[src/rtl/pipe_stage_reg_if.sv]
// ============================================================================
// Module      : pipe_stage_reg_if
// Description : Valid/ready handshake bundle for the skid-buffered pipe stage,
//               including hazard controls and status outputs.
// Revision    : 1.0 - initial release
// ============================================================================
`default_nettype none

interface pipe_stage_reg_if #(
    parameter int WIDTH = 32,
    parameter int CNT_W = 16
);
    logic             in_valid;
    logic [WIDTH-1:0] in_data;
    logic             in_ready;
    logic             out_valid;
    logic [WIDTH-1:0] out_data;
    logic             out_ready;
    logic             stall;
    logic             flush;
    logic [1:0]       occupancy;
    logic [CNT_W-1:0] stall_cnt;

    // Upstream/downstream driver side
    modport master (
        output in_valid,
        output in_data,
        output out_ready,
        output stall,
        output flush,
        input  in_ready,
        input  out_valid,
        input  out_data,
        input  occupancy,
        input  stall_cnt
    );

    // Pipe stage side
    modport slave (
        input  in_valid,
        input  in_data,
        input  out_ready,
        input  stall,
        input  flush,
        output in_ready,
        output out_valid,
        output out_data,
        output occupancy,
        output stall_cnt
    );
endinterface

`default_nettype wire

[src/rtl/pipe_stage_reg.sv]
// ============================================================================
// Module      : pipe_stage_reg
// Description : Two-entry (main + skid) pipeline register with stall, flush,
//               occupancy report and a saturating blocked-output counter.
// Revision    : 1.0 - initial release
// ============================================================================
`default_nettype none

module pipe_stage_reg #(
    parameter int               WIDTH     = 32,
    parameter logic [WIDTH-1:0] FLUSH_VAL = '0,
    parameter int               CNT_W     = 16
) (
    input  wire logic        clk,
    input  wire logic        rst,
    pipe_stage_reg_if.slave  bus
);

    localparam logic [1:0]       S_EMPTY   = 2'd0;
    localparam logic [1:0]       S_ONE     = 2'd1;
    localparam logic [1:0]       S_FULL    = 2'd2;
    localparam logic [CNT_W-1:0] C_CNT_MAX = {CNT_W{1'b1}};

    logic [1:0]       state_q;
    logic [1:0]       state_d;
    logic [WIDTH-1:0] m_data_q;
    logic [WIDTH-1:0] m_data_d;
    logic [WIDTH-1:0] s_data_q;
    logic [WIDTH-1:0] s_data_d;
    logic [CNT_W-1:0] stall_cnt_q;
    logic [CNT_W-1:0] stall_cnt_d;

    logic m_valid;
    logic s_valid;
    logic accept;
    logic drain;

    // ------------------------------------------------------------------------
    // State register
    // ------------------------------------------------------------------------
    always_ff @(posedge clk or posedge rst) begin
        if (rst) begin
            state_q <= S_EMPTY;
        end else begin
            state_q <= state_d;
        end
    end

    // ------------------------------------------------------------------------
    // Next-state logic; flush overrides every transfer in the same cycle
    // ------------------------------------------------------------------------
    always_comb begin
        state_d = state_q;
        if (bus.flush) begin
            state_d = S_EMPTY;
        end else begin
            case (state_q)
                S_EMPTY: begin
                    if (accept) begin
                        state_d = S_ONE;
                    end
                end
                S_ONE: begin
                    if (accept && !drain) begin
                        state_d = S_FULL;
                    end else if (drain && !accept) begin
                        state_d = S_EMPTY;
                    end
                end
                S_FULL: begin
                    if (drain) begin
                        state_d = S_ONE;
                    end
                end
                default: begin
                    state_d = S_EMPTY;
                end
            endcase
        end
    end

    // ------------------------------------------------------------------------
    // State-decoded outputs; in_ready depends on registered state only
    // ------------------------------------------------------------------------
    always_comb begin
        m_valid = 1'b0;
        s_valid = 1'b0;
        case (state_q)
            S_ONE: begin
                m_valid = 1'b1;
            end
            S_FULL: begin
                m_valid = 1'b1;
                s_valid = 1'b1;
            end
            default: begin
                m_valid = 1'b0;
                s_valid = 1'b0;
            end
        endcase
    end

    assign accept        = bus.in_valid & ~s_valid;
    assign drain         = m_valid & bus.out_ready & ~bus.stall;

    assign bus.in_ready  = ~s_valid;
    assign bus.out_valid = m_valid;
    assign bus.out_data  = m_data_q;
    assign bus.occupancy = {1'b0, m_valid} + {1'b0, s_valid};
    assign bus.stall_cnt = stall_cnt_q;

    // ------------------------------------------------------------------------
    // Payload next-state
    // ------------------------------------------------------------------------
    always_comb begin
        m_data_d = m_data_q;
        s_data_d = s_data_q;
        if (bus.flush) begin
            m_data_d = FLUSH_VAL;
            s_data_d = FLUSH_VAL;
        end else begin
            case (state_q)
                S_EMPTY: begin
                    if (accept) begin
                        m_data_d = bus.in_data;
                    end
                end
                S_ONE: begin
                    if (accept && drain) begin
                        m_data_d = bus.in_data;
                    end else if (accept) begin
                        s_data_d = bus.in_data;
                    end
                end
                S_FULL: begin
                    if (drain) begin
                        m_data_d = s_data_q;
                    end
                end
                default: begin
                    m_data_d = m_data_q;
                end
            endcase
        end
    end

    // Counter is deliberately untouched by flush; only reset clears it
    always_comb begin
        stall_cnt_d = stall_cnt_q;
        if (m_valid && !drain && !bus.flush && (stall_cnt_q != C_CNT_MAX)) begin
            stall_cnt_d = stall_cnt_q + 1'b1;
        end
    end

    always_ff @(posedge clk or posedge rst) begin
        if (rst) begin
            m_data_q    <= FLUSH_VAL;
            s_data_q    <= FLUSH_VAL;
            stall_cnt_q <= '0;
        end else begin
            m_data_q    <= m_data_d;
            s_data_q    <= s_data_d;
            stall_cnt_q <= stall_cnt_d;
        end
    end

endmodule

`default_nettype wire

[src/flat_wrapper.sv]
// flat-port wrapper written by rule: the top's interface ports become plain ports
module pipe_stage_reg_flat 
#(
    parameter int               WIDTH     = 32,
    parameter logic [WIDTH-1:0] FLUSH_VAL = '0,
    parameter int               CNT_W     = 16
)
  (clk, rst, bus_in_valid, bus_in_data, bus_out_ready, bus_stall, bus_flush, bus_in_ready, bus_out_valid, bus_out_data, bus_occupancy, bus_stall_cnt);
  pipe_stage_reg_if #(.WIDTH(WIDTH), .CNT_W(CNT_W)) bus_i ();
  input  wire logic clk;
  input  wire logic rst;
  input wire logic [$bits(bus_i.in_valid)-1:0] bus_in_valid;
  input wire logic [$bits(bus_i.in_data)-1:0] bus_in_data;
  input wire logic [$bits(bus_i.out_ready)-1:0] bus_out_ready;
  input wire logic [$bits(bus_i.stall)-1:0] bus_stall;
  input wire logic [$bits(bus_i.flush)-1:0] bus_flush;
  output wire logic [$bits(bus_i.in_ready)-1:0] bus_in_ready;
  output wire logic [$bits(bus_i.out_valid)-1:0] bus_out_valid;
  output wire logic [$bits(bus_i.out_data)-1:0] bus_out_data;
  output wire logic [$bits(bus_i.occupancy)-1:0] bus_occupancy;
  output wire logic [$bits(bus_i.stall_cnt)-1:0] bus_stall_cnt;
  assign bus_i.in_valid = bus_in_valid;
  assign bus_i.in_data = bus_in_data;
  assign bus_i.out_ready = bus_out_ready;
  assign bus_i.stall = bus_stall;
  assign bus_i.flush = bus_flush;
  assign bus_in_ready = bus_i.in_ready;
  assign bus_out_valid = bus_i.out_valid;
  assign bus_out_data = bus_i.out_data;
  assign bus_occupancy = bus_i.occupancy;
  assign bus_stall_cnt = bus_i.stall_cnt;
  pipe_stage_reg #(.WIDTH(WIDTH), .FLUSH_VAL(FLUSH_VAL), .CNT_W(CNT_W)) u_core (.clk(clk), .rst(rst), .bus(bus_i));
endmodule
[config.mk]
export PLATFORM = ihp-sg13g2
export DESIGN_NAME = pipe_stage_reg_flat
export DESIGN_NICKNAME = d
export VERILOG_FILES = /design/src/rtl/pipe_stage_reg_if.sv /design/src/rtl/pipe_stage_reg.sv /design/src/flat_wrapper.sv
export SDC_FILE = /design/constraint.sdc
export NUM_CORES = 1
export LEC_CHECK = 0
export ABC_AREA = 0
export BUFFER_PORTS_ARGS = -buffer_cell sg13g2_buf_2
export CELL_PAD_IN_SITES_DETAIL_PLACEMENT = 0
export CELL_PAD_IN_SITES_GLOBAL_PLACEMENT = 1
export CORE_ASPECT_RATIO = 1.25
export CORE_MARGIN = 20
export CORE_UTILIZATION = 44
export DETAILED_ROUTE_END_ITERATION = 8
export HOLD_SLACK_MARGIN = 0.05
export PLACE_DENSITY = 0.94
export SYNTH_ARGS = -nofsm -noshare
export SYNTH_HDL_FRONTEND = slang
export SYNTH_SLANG_ARGS = --single-unit
[constraint.sdc]
create_clock -name clk -period 2.4 [get_ports clk]
set_input_delay 0.12 -clock clk [delete_from_list [all_inputs] [get_ports clk]]
set_output_delay 0.12 -clock clk [all_outputs]
set_load 0.02 [all_outputs]
==> results.md, run 1 <==
* Status: complete, but fails checks
* Failing checks: fanout limit
* Minimum clock period at 1.706 ns
* Sw Ratio at 0.1851
* Crit. End Element: flip-flop
* Starting Density at 0.4539
* Fin crit share at 0.7107
* Setup crit end: u_core.s_data_q[29]$_DFFE_PP0P_
* # setup viols final at 0
* Antenna diode count at 0
* Vias in the first global route at 3634
* Simple-gate share of the synthesized area at 0.1971
* RSZ-0062 raised after global routing: no
* Global-route wire length before repair at 23500 um
* Die H at 183.8 um
* Worst Path Required at 2.57 ns
* Power per cell area at 410.9 nW/um2
* RR Endpoint: u_core.s_data_q[29]$_DFFE_PP0P_
* R2r startpoint: u_core.state_q[1]$_DFFE_PP0P_
* H-tree levels at 4
* Clock Skew at 0.007021 ns
* CTS tree: done
* Critical path arrival at 1.88 ns
* Final #Nets at 622
* WP depth at 7
* GRT Total Usage at 0.07352
* CP Launch Type: flip-flop
* Mapped Cells at 421
* Largest family of logic cells by synthesized area: simple AND/OR/NAND/NOR gates
* Reg2reg path depth at 7
* Hold path depth at 3
* Clk slew on worst S/H paths at 0.03 ns
* Area leader, netlist: dfrbpq_1
* Total power at 3.933 mW
* DR DRC count at 0
* Register area share after synthesis at 0.5516
* Hold path startpoint: bus_in_valid
* Actual transition at the worst max-transition pin at 0.4154 ns
* Cell family with most CP delay: buffers and inverters
* Post-CTS Resized at 0
* CP max-delay cell: dlygate4sd3_1
* Reg2reg setup slack at 0.69 ns
* Worst path cell trace: nand3b_1 -> nor2_2 -> buf_1 -> buf_1 -> nand2_1 -> a21oi_1 -> dlygate4sd3_1
* DR vias/cell at 5.725
* Max-capacitance violation count at 0
* Clock power share at 0.374
* Fraction of layout cells with a size suffix above 1 at 0.1862
* Post-synthesis compound-gate area fraction at 0.1006
* CP most frequent cell: buf_1
* Max-fanout violation count at 1
* Maximum VDD drop at 4828 uV
* Yosys warns at 1
* Fin. max-slew vios at 0
* Share of the synthesized area in the top cell type at 0.5516
* Core ar. at 16040 um2
* Syn avg cell area at 17.30 um2
* Gpl congestion at 0.5358
* Pre-antenna DRT Iters at 4
* Synth Cell Area at 7283 um2
* Rows at 37
* Leak at 472.6 nW
* Longest Clk Path Bufs at 2
* Boundary Pins at 90
* Area grow syn2layout at 31.44%
* Tap cell count at 0
* Vias at 3412
* Largest net degree at the start of global routing at 17
* Critical setup path kind: reg2reg
* Most used DFF post-synth: dfrbpq_1
* Worst path bufs/invs at 3
* Cts bufs inserted at 17
* WL final at 14910 um
* Grt total ovfl at 0
* Headroom to the max-slew limit at 0.8343
* Sink Count at 82
* P_int at 3.205 mW
* DRT iter0 DRCs at 165
* Routed WL per cell at 25.02 um
* Die W at 155.1 um
* Comb pwr share at 0.103
* Xor and xnor area share after synthesis at 0.001993
* P_sw at 0.7280 mW
* Post-synthesis net count at 459
* Antenna-violating nets left at 0
* CP Max Fanout at 8
* Post-DP HPWL at 11190 um
* Crit path from: u_core.state_q[1]$_DFFE_PP0P_
* Worst skew pair latency at 0.30 ns
* Initial antenna violation count at 0
* Seq pwr share at 0.523
* Root Buffer Master: buf_8
* Final Hold Viols at 0
* Number of synthesized register bits at 82
* Area contributors post-synth: dfrbpq_1, nand2_1, mux2_1, a21oi_1, buf_1
* IO buf count at 89
* Post-synthesis cell type count at 27
* Setup TNS at 0 ns
* Achievable Freq at 586.2 MHz
* Mux contribution to synthesized area at 0.1046
* Hold crit path type: in2reg
* Largest stage delay, worst path at 0.38 ns
* Die area at 28510 um2
metal layers:
layer / vias up / GRT usage / wire length, um / share of wire
Metal4: 0 / 0 / 167 / 0.011
Metal3: 42 / 0.1106 / 6474 / 0.43
Metal2: 1553 / 0.1936 / 8270 / 0.55
Metal1: 1817 / - / - / -
Metal5: - / 0 / 0 / 0
logic make-up after synthesis:
kind of cell	after synthesis
xor+xnor	1
mux	42
flops	82
simple gates	177
compound gates	80
buf+inv	39
worst register-to-register path, stage by stage (launching register included):
cell	delay [ns]
dfrbpq_1	0.24
nand3b_1	0.21
nor2_2	0.17
buf_1	0.21
buf_1	0.22
nand2_1	0.09
a21oi_1	0.08
dlygate4sd3_1	0.38
worst min-delay path by stage:
stage | endpoint | slack, ns
detailed placement | u_core.s_data_q[29]$_DFFE_PP0P_ | 0.29
CTS | u_core.state_q[1]$_DFFE_PP0P_ | 0.10
global route | u_core.state_q[1]$_DFFE_PP0P_ | 0.11
floorplan | u_core.s_data_q[0]$_DFFE_PP0P_ | 0.22
global placement | u_core.s_data_q[15]$_DFFE_PP0P_ | 0.29
finish | u_core.state_q[1]$_DFFE_PP0P_ | 0.11
power by group through the flow:
stage | logic (mW) | clock network [mW] | registers (mW)
CTS | 0.413 | 1.48 | 2.06
finish | 0.405 | 1.47 | 2.06
detailed placement | 0.377 | 0 | 2.08
global route | 0.445 | 1.54 | 2.07
global placement | 0.368 | 0 | 2.07
floorplan | 0.171 | 0 | 2.12
synthesized netlist by cell type (6+ instances only):
library cell    n
o21ai_1         8
nand3_1         6
and2_1          8
a21oi_1        70
nand4_1         7
nand2_1       129
buf_2           9
buf_1          12
mux2_1         42
inv_1          13
dfrbpq_1       82
registers in the layout, summed over array words and instances (netlist names):
signal	cells
u_core.bus.out_data	32
u_core.bus.stall_cnt	16
u_core.state_q	2
u_core.s_data_q	32
layout make-up:
class	count	area, um2
flip-flops and latches	82	4017
clock inverters	14	76.20
clock buffers	17	749.3
repair buffers	170	1715
inverters	13	70.76
fillers	833	6472
multi-input cells	300	2945
repair_timing:
action / 4_1_cts / 5_1_grt
setup buffers: 0 / 0
hold endpoints to repair: 32 / 0
hold buffers: 35 / 0
cell usage in the layout (no fill, tap or decap):
cell / n
nand2_1: 129
buf_2: 90
dfrbpq_1: 82
a21oi_1: 70
buf_1: 45
mux2_1: 42
dlygate4sd3_1: 35
inv_1: 27
buf_16: 16
and2_1: 8
o21ai_1: 8
nand4_1: 7
nand3_1: 6
nor2_1: 4
and3_1: 4
nor2b_1: 4
nand2b_1: 4
nand3b_1: 2
or2_1: 2
and4_1: 2
a21o_1: 2
nor2b_2: 1
nor2_2: 1
xnor2_1: 1
nor3_2: 1
nor4_2: 1
nor3_1: 1
buf_8: 1
through the flow:
| step | util | instance area [um2] | hold slack (ns) | worst slack [ns] | instances |
|---|---|---|---|---|---|
| floorplan | - | 7283 | 0.2156 | 0.6508 | 421 |
| global placement | 0.5096 | 8176 | 0.2863 | 1.038 | 530 |
| detailed placement | 0.5096 | 8176 | 0.2894 | 0.9455 | 530 |
| CTS | 0.5966 | 9573 | 0.1008 | 0.7120 | 596 |
| global route | 0.5966 | 9573 | 0.1139 | 0.5286 | 596 |
| finish | 0.5966 | 9573 | 0.1076 | 0.6942 | 596 |
Power figures use the tool's default switching activity.
==> run 2, diff against run 1 <==
==> constraint.sdc (replaced) <==
create_clock -name clk -period 1.7 [get_ports clk]
set_input_delay 0.085 -clock clk [delete_from_list [all_inputs] [get_ports clk]]
set_output_delay 0.085 -clock clk [all_outputs]
set_load 0.02 [all_outputs]
==> results.md, run 2 (synthesis results as in run 1) <==
* Status: complete, but fails checks (unchanged)
* Failing checks: fanout limit (unchanged)
* Fraction of layout cells with a size suffix above 1 at 0.1882 (was 0.1862)
* Commonest non-fill, non-tap cell in the layout: nand2_1 (unchanged)
* Antenna-violating nets left at 0 (unchanged)
* Post-CTS Resized at 0 (unchanged)
* Fin crit share at 0.8157 (was 0.7107)
* Final Hold Viols at 0 (unchanged)
* Worst Path Required at 1.88 ns (was 2.57 ns)
* Longest Clk Path Bufs at 2 (unchanged)
* Pre-antenna DRT Iters at 4 (unchanged)
* Sw Ratio at 0.1846 (was 0.1851)
* Vias in the first global route at 3612 (was 3634)
* CP Launch Type: flip-flop (unchanged)
* WHS at 0.07320 ns (was 0.1076 ns)
* Tap cell count at 0 (unchanged)
* CP Max Fanout at 8 (unchanged)
* CTS tree: done (unchanged)
* Multi-input gate area at 2945 um2 (unchanged)
* RR Endpoint: u_core.bus.out_data[4]$_DFFE_PP0P_ (was u_core.s_data_q[29]$_DFFE_PP0P_)
* Post-CTS setup buffer count at 0 (unchanged)
* Reg2reg setup slack at 0.31 ns (was 0.69 ns)
* Global-route wire length before repair at 23970 um (was 23500 um)
* IO buf count at 89 (unchanged)
* GRT Total Usage at 0.07514 (was 0.07352)
* Worst skew pair latency at 0.30 ns (about the same)
* Cts bufs inserted at 17 (unchanged)
* Reg2reg path depth at 6 (was 7)
* Core ar. at 16040 um2 (unchanged)
* Headroom to the max-slew limit at 0.8133 (was 0.8343)
* Maximum VDD drop at 8768 uV (was 4828 uV)
* Die H at 183.8 um (unchanged)
* Hold Path Sink: u_core.state_q[1]$_DFFE_PP0P_ (unchanged)
* Area grow syn2layout at 31.32% (was 31.44%)
* CP max-delay cell: dfrbpq_1 (was dlygate4sd3_1)
* # setup viols final at 0 (unchanged)
* Max-capacitance violation count at 0 (unchanged)
* Gpl congestion at 0.5369 (was 0.5358)
* Clk slew on worst S/H paths at 0.03 ns (about the same)
* Largest stage delay, worst path at 0.26 ns (was 0.38 ns)
* Worst path cell trace: nand3b_1 -> a21oi_1 -> nand2b_1 -> buf_1 -> buf_1 -> mux2_1 (was nand3b_1 -> nor2_2 -> buf_1 -> buf_1 -> nand2_1 -> a21oi_1 -> dlygate4sd3_1)
* P_int at 4.527 mW (was 3.205 mW)
* Number of fill cells at 834 (was 833)
* Hold crit path type: in2reg (unchanged)
* DR DRC count at 0 (unchanged)
* Starting Density at 0.4539 (unchanged)
* Final #Nets at 621 (was 622)
* Vias at 3464 (was 3412)
* Largest net degree at the start of global routing at 17 (unchanged)
* Sink Count at 82 (unchanged)
* Die area at 28510 um2 (unchanged)
* Clock Skew at 0.007902 ns (was 0.007021 ns)
* Leak at 472.0 nW (was 472.6 nW)
* Leading cell types in the layout, fill and taps excluded: nand2_1, buf_2, dfrbpq_1, a21oi_1, buf_1 (unchanged)
* Max-fanout violation count at 1 (unchanged)
* Power per cell area at 580.6 nW/um2 (was 410.9 nW/um2)
* Initial antenna violation count at 0 (unchanged)
* Critical path arrival at 1.57 ns (was 1.88 ns)
* Rows at 37 (unchanged)
* DR vias/cell at 5.822 (was 5.725)
* Fin. max-slew vios at 0 (unchanged)
* Minimum clock period at 1.387 ns (was 1.706 ns)
* Reg area at 4017 um2 (unchanged)
* Critical setup path kind: reg2reg (unchanged)
* CP most frequent cell: buf_1 (unchanged)
* Post-DP HPWL at 11420 um (was 11190 um)
* Seq pwr share at 0.524 (was 0.523)
* Number of hold buffers added after CTS at 33 (was 35)
* Boundary Pins at 90 (unchanged)
* Actual transition at the worst max-transition pin at 0.4681 ns (was 0.4154 ns)
* H-tree levels at 4 (unchanged)
* WL final at 15280 um (was 14910 um)
* Routed WL per cell at 25.68 um (was 25.02 um)
* Clock power share at 0.372 (was 0.374)
* Root Buffer Master: buf_8 (unchanged)
* Antenna diode count at 0 (unchanged)
* DRT iter0 DRCs at 207 (was 165)
* Achievable Freq at 721.1 MHz (was 586.2 MHz)
* Hold path depth at 3 (unchanged)
* R2r startpoint: u_core.state_q[1]$_DFFE_PP0P_ (unchanged)
* Crit. End Element: flip-flop (unchanged)
* Comb pwr share at 0.104 (was 0.103)
* Setup TNS at 0 ns (unchanged)
* Hold path startpoint: bus_in_valid (unchanged)
* RSZ-0062 raised after global routing: no (unchanged)
* P_sw at 1.025 mW (was 0.7280 mW)
* Grt total ovfl at 0 (unchanged)
* Die W at 155.1 um (unchanged)
## run 2: cell count changes in the layout (fill, tap and decap cells not counted)
cell and change:
buf_2 -1, buf_1 +1, dlygate4sd3_1 -2, inv_1 -1, buf_8 +1, inv_2 +1
## run 2: how the worst max path moves through the flow
stage / start / to / slack [ns]
2_1_floorplan: u_core.bus.stall_cnt[0]$_DFFE_PP0P_ / u_core.bus.stall_cnt[0]$_DFFE_PP0P_ / 0.65
3_3_place_gp: u_core.state_q[1]$_DFFE_PP0P_ / u_core.bus.out_data[5]$_DFFE_PP0P_ / 0.41
3_5_place_dp: u_core.state_q[1]$_DFFE_PP0P_ / u_core.bus.out_data[0]$_DFFE_PP0P_ / 0.31
4_1_cts: u_core.state_q[1]$_DFFE_PP0P_ / u_core.bus.out_data[4]$_DFFE_PP0P_ / 0.31
5_1_grt: u_core.state_q[1]$_DFFE_PP0P_ / u_core.bus.out_data[4]$_DFFE_PP0P_ / 0.21
6_report: u_core.state_q[1]$_DFFE_PP0P_ / u_core.bus.out_data[4]$_DFFE_PP0P_ / 0.31
## run 2: through the flow
stage | setup slack, ns | utilization | power, mW | area, um2 | instances
after floorplan | 0.6536 | - | 3.232 | 7285 | 421
after global placement | 0.4143 | 0.5110 | 3.451 | 8199 | 531
after detailed placement | 0.3138 | 0.5110 | 3.470 | 8199 | 531
after CTS | 0.3102 | 0.5961 | 5.598 | 9564 | 595
after global routing | 0.2114 | 0.5961 | 5.727 | 9564 | 595
final | 0.3133 | 0.5961 | 5.552 | 9564 | 595
## run 2: final cells by class
| type | count | share of cell area |
|---|---|---|
| clock inverters | 14 | 0.007968 |
| inverters | 13 | 0.007589 |
| flip-flops and latches | 82 | 0.4200 |
| clock buffers | 17 | 0.07835 |
| repair buffers | 169 | 0.1781 |
| multi-input cells | 300 | 0.3079 |
## run 2: metal layers
| metal | vias to the layer above | wire length [um] | global-route usage |
|---|---|---|---|
| Metal5 | - | 0 | 0 |
| Metal4 | 0 | 202 | 0 |
| Metal3 | 59 | 6402 | 0.1100 |
| Metal2 | 1598 | 8672 | 0.2018 |
| Metal1 | 1807 | - | - |
## run 2: critical path: cells and delay by family (launching register included)
family                 cells  cell delay, ns
AND/OR/NAND/NOR            2            0.40
flip-flops                 1            0.26
AO/OA/AOI/OAI              1            0.13
multiplexers               1            0.17
buffers and inverters      2            0.32
## run 2: power by group through the flow
| stage | clock network, mW | logic [mW] | registers, mW |
|---|---|---|---|
| detailed placement | 0 | 0.541 | 2.93 |
| finish | 2.07 | 0.579 | 2.91 |
| global route | 2.17 | 0.633 | 2.92 |
| CTS | 2.10 | 0.591 | 2.91 |
| floorplan | 0 | 0.242 | 2.99 |
| global placement | 0 | 0.526 | 2.92 |
